--- src/rtl/wb_select_stage.sv ---
// Writeback select: N-way source mux, load lane extract/extend, zero-reg and misalign handling, retire counter.
// Latency: one cycle from an accepted request (wb_req & ~stall) to reg_wdata/reg_waddr/reg_we/misalign.
// Backpressure: stall freezes every output register, stretching any pulse; wb_req is ignored while stalled.
module wb_select_stage #(
  parameter int WIDTH   = 32,
  parameter int NUM_SRC = 4,
  parameter int MEM_SRC = 1,
  parameter int REG_AW  = 5,
  parameter int CNT_W   = 32,
  localparam int SEL_W  = (NUM_SRC > 1) ? $clog2(NUM_SRC) : 1,
  localparam int OFF_W  = $clog2(WIDTH / 8)
) (
  input  logic                     clk,
  input  logic                     reset,
  input  logic [NUM_SRC*WIDTH-1:0] src_data,
  input  logic [SEL_W-1:0]         wb_sel,
  input  logic                     wb_req,
  input  logic [REG_AW-1:0]        dest_reg,
  input  logic [1:0]               load_size,
  input  logic                     load_unsigned,
  input  logic [OFF_W-1:0]         byte_offset,
  input  logic                     stall,
  output logic [WIDTH-1:0]         reg_wdata,
  output logic [REG_AW-1:0]        reg_waddr,
  output logic                     reg_we,
  output logic                     misalign,
  output logic [CNT_W-1:0]         wb_count
);

  localparam int SH_W = 7;

  logic [WIDTH-1:0]        sel_dat;
  logic [WIDTH-1:0]        raw_dat;
  logic [WIDTH-1:0]        lane_dat;
  logic [WIDTH-1:0]        shifted;
  logic [WIDTH-1:0]        zext_dat;
  logic signed [WIDTH-1:0] sext_dat;
  logic [WIDTH-1:0]        next_dat;
  logic [SH_W-1:0]         sh;
  logic                    is_mem;
  logic                    bad_align;
  logic                    next_mis;
  logic                    commit;

  // Plain source mux; an out-of-range select yields zero data.
  always_comb begin
    sel_dat = '0;
    for (int k = 0; k < NUM_SRC; k++) begin
      if (wb_sel == SEL_W'(k)) sel_dat = src_data[k*WIDTH +: WIDTH];
    end
  end

  // Memory lane extraction: shift the wanted lane to the top, then shift back
  // logically or arithmetically to get zero or sign extension for any lane width.
  always_comb begin
    raw_dat  = src_data[MEM_SRC*WIDTH +: WIDTH];
    lane_dat = raw_dat >> {byte_offset, 3'b000};
    case (load_size)
      2'b00:   sh = SH_W'(WIDTH - 8);
      2'b01:   sh = SH_W'(WIDTH - 16);
      2'b10:   sh = SH_W'(WIDTH - 32);
      default: sh = '0;
    endcase
    shifted  = lane_dat << sh;
    zext_dat = shifted >> sh;
    sext_dat = $signed(shifted) >>> sh;
  end

  // Alignment check and final writeback decision for this cycle's request.
  always_comb begin
    case (load_size)
      2'b00:   bad_align = 1'b0;
      2'b01:   bad_align = byte_offset[0];
      2'b10:   bad_align = |byte_offset[1:0];
      default: bad_align = |byte_offset;
    endcase
    is_mem   = (wb_sel == SEL_W'(MEM_SRC));
    next_mis = is_mem & bad_align;
    next_dat = is_mem ? (load_unsigned ? zext_dat : WIDTH'(sext_dat)) : sel_dat;
    commit   = ~next_mis & (dest_reg != '0);
  end

  // Output registers: load on accept, drop pulses when idle, hold everything on stall.
  always_ff @(posedge clk or posedge reset) begin
    if (reset) begin
      reg_wdata <= '0;
      reg_waddr <= '0;
      reg_we    <= 1'b0;
      misalign  <= 1'b0;
      wb_count  <= '0;
    end else if (!stall) begin
      if (wb_req) begin
        reg_wdata <= next_dat;
        reg_waddr <= dest_reg;
        reg_we    <= commit;
        misalign  <= next_mis;
        if (commit) wb_count <= wb_count + 1'b1;
      end else begin
        reg_we   <= 1'b0;
        misalign <= 1'b0;
      end
    end
  end

endmodule

--- config.mk ---
export PLATFORM = asap7
export DESIGN_NAME = wb_select_stage
export DESIGN_NICKNAME = d
export VERILOG_FILES = /design/src/rtl/wb_select_stage.sv
export SDC_FILE = /design/constraint.sdc
export NUM_CORES = 1
export LEC_CHECK = 0
export ABC_AREA = 1
export BUFFER_PORTS_ARGS = -buffer_cell BUFx2_ASAP7_75t_R
export CORE_MARGIN = 0.5
export CORE_UTILIZATION = 40
export CORNER = TC
export DETAILED_ROUTE_END_ITERATION = 7
export GPL_ROUTABILITY_DRIVEN = 1
export PLACE_DENSITY_LB_ADDON = 0.08
export SETUP_SLACK_MARGIN = 2.0
export SLEW_MARGIN = 15
export SYNTH_ARGS = -nofsm -noshare
export SYNTH_HDL_FRONTEND = slang
export SYNTH_SLANG_ARGS = --single-unit
--- constraint.sdc ---
# times in ps, capacitances in fF
create_clock -name clk -period 290 [get_ports clk]
set_clock_uncertainty 20 [all_clocks]
set_input_delay 29 -clock clk [delete_from_list [all_inputs] [get_ports clk]]
set_output_delay 29 -clock clk [all_outputs]
set_load 5 [all_outputs]
==> impl_metrics.ini <==
[critical_path]
timing.rr.end = wb_count[25]
crit_required_ps = 317
worst_setup_path_end_kind = flip-flop
reg2reg_from = wb_count[0]
worst-path-max-fanout = 4
cp-start-kind = flip-flop
crit_arrival_ps = 307
reg2reg_slack_ps = 11
critPathKind = flip-flop to flip-flop
reg2reg_depth = 8

[floorplanning]
fp-row-count = 54
coreArea_sq_um = 213
start_util_pct = 40.6
io_pins = 215
die-area_sq_um = 247
dieWidth_um = 15.7
die_h_um = 15.7

[outcome]
status = finished clean

[hold_path]
hold_path.class = input port to flip-flop
hp-start = src_data[57]
min_to = reg_wdata[25]
min_path_cells = 5

[timing]
finalCritPeriodShare_pct = 96.3
min_period_ps = 279
setup_viol = 0
worst_pin_slew_ps = 141
final_hold_viol_count = 0
hold_slack_ps = 2.51
slew_headroom_pct = 56.1
slew_violations = 0
final.setup.tns_ps = 0
clock.fmax_ghz = 3.58
rsz0062_at_grt = false

[routing]
viasPerCell = 6.25
wirelength_mm = 2.38
drtPass1Iterations = 2
ant_nets = 0
dr_total_vias = 7978
routedWlPerCell_um = 1.86
drc = 0
initialDrtViolationCount = 111

[pwr]
vdd_ir_drop_max_mv = 3.28
leakage_nw = 91.2
cellPowerDensity_nw_per_um2 = 8500

[yosys]
ys_ff_latch = 71
ys_types = 31
synth_area_per_cell_sq_um = 0.121
ys_seq_area_share_pct = 31.1
ys_warn_count = 1
synthesis.area_sq_um = 86.6
syn_inst = 716

[run]
maxCapViolations = 0

[placed_design]
io_buffers = 214
place.detailed.hpwl_mm = 1.89
place_congestion = 0.569

[cts]
cts_num_sinks = 71
clock_path_buffers = 2
cts_tree = done
cts_buffers = 9
clk_latency_ps = 65
clk_pin_slew_ps = 24
clock-root-buffer = BUFx4
cts_max_level = 3

[layout]
final_nets = 1308
num-fill-cells = 1282
layout-drive-gt1-share_pct = 41.9
diodes = 0
areaGrowthSynthToFinish_pct = 41.9

[global_route]
grt_pass1_vias = 7643
grt-ovfl-total = 0
grt_max_degree = 44
grt_usage_pct = 11.9
grt_pass1_wl_mm = 3.68
[placed cells by master (no fill, tap or decap), types with 6 or more instances in the layout]
master / count
AND2x2: 23
AND3x1: 24
AO21x1: 60
AO221x1: 11
AOI21x1: 43
AOI221x1: 6
BUFx2: 348
BUFx3: 39
BUFx4: 9
BUFx6f: 16
DFFASRHQNx1: 71
INVx1: 99
NAND2x1: 95
NOR2x1: 119
OA21x2: 7
OAI21x1: 55
TIEHIx1: 71
XOR2x2: 27
[cells in the mapped netlist, drive strengths merged]
cell       count  area [sq um]
AOI221         6          1.22
BUF           34          2.67
AND2          23          2.01
OA211          5         0.583
AOI211         2         0.350
AOI21         43          5.02
XOR2          27          4.33
AO21          60          5.25
INV          103          4.55
TIEHI          1        0.0437
AO32           1         0.117
NOR2         121          10.7
OA21           7         0.714
NAND2         99          8.84
AND3          24          2.10
OR4            1         0.102
OAI21         55          6.42
DFFASRHQN     71          26.9
OAI22          2         0.292
AO221         11          1.60
NAND3          3         0.481
AOI22          5         0.729
AO22           4         0.525
OR3            2         0.175
NOR3           5         0.802
OR2            1        0.0875
[state kept, by name, indices dropped and copies added, names as in the netlist]
register and count:
wb_count 32, reg_waddr 5, reg_wdata 32, reg_we 1, misalign 1
[report_power, final]
part           total (mW)  internal [mW]  switching, mW
clock network       0.204         0.0922          0.112
registers           0.321          0.286         0.0344
logic               0.520          0.226          0.295
[kinds of logic (layout without fill, tap and decap cells)]
| logic type | after synthesis | after routing | share of synthesized area, % |
|---|---|---|---|
| compound gates | 201 | 201 | 26.3 |
| flops | 71 | 71 | 31.1 |
| other cells | 1 | 71 | 0.0505 |
| buf+inv | 137 | 520 | 8.33 |
| simple gates | 279 | 279 | 29.2 |
| xor+xnor | 27 | 27 | 5.00 |
[how the worst max path moves through the flow]
stage / start / end / slack [ps] / cells past startpoint
CTS: wb_count[10] / wb_count[18] / 9 / 6
global placement: wb_count[2] / wb_count[25] / 14 / 8
floorplan: wb_count[0] / wb_count[29] / 4 / 7
global route: wb_count[3] / wb_count[29] / 2 / 7
detailed placement: wb_count[2] / wb_count[25] / 9 / 8
finish: wb_count[0] / wb_count[25] / 11 / 8
[through the flow]
step	power, mW	worst slack, ps	cells	cell area [sq um]	util [%]
after floorplan	0.657	3.75	786	89.7	-
after global placement	0.806	13.9	1128	111	52.2
after detailed placement	0.806	9.11	1128	111	52.2
after CTS	1.05	8.65	1275	123	57.5
after global routing	1.08	2.21	1277	123	57.6
final	1.05	10.8	1277	123	57.6
[worst max-delay path, stage by stage (launching register included)]
cell	delay [ps]
DFFASRHQNx1	64
NOR2x1	24
NAND2x1	32
NOR2x1	25
BUFx3	25
NAND2x1	16
NOR2x1	17
XOR2x2	28
OAI21x1	11
[area by class of cell]
cell class                 count  area, sq um  share of cell area (%)
clock inverter                 3        0.321                   0.261
tie                           71         3.11                    2.53
sequential                    71         26.9                    21.9
clock buffer                  13         1.41                    1.15
timing repair buffer         401         31.0                    25.2
tap                          108         3.15                    2.56
inverter                     103         4.56                    3.71
multi-input combinational    507         52.5                    42.7
[what timing repair did]
item,4_1_cts,5_1_grt
setup buffers,0,1
hold buffers,131,1
resized for setup,0,1
endpoints found under the hold margin,62,1
setup endpoints to repair,0,4
[metal layers]
layer	track usage (%)	routed length, um	vias to the layer above
M1	-	-	3129
M2	25.7	861	4244
M3	25.6	1210	461
M4	3.58	198	144
M5	3.00	103	0
M6	0	0	0
M7	0	0	-
Power figures use the tool's default switching activity.
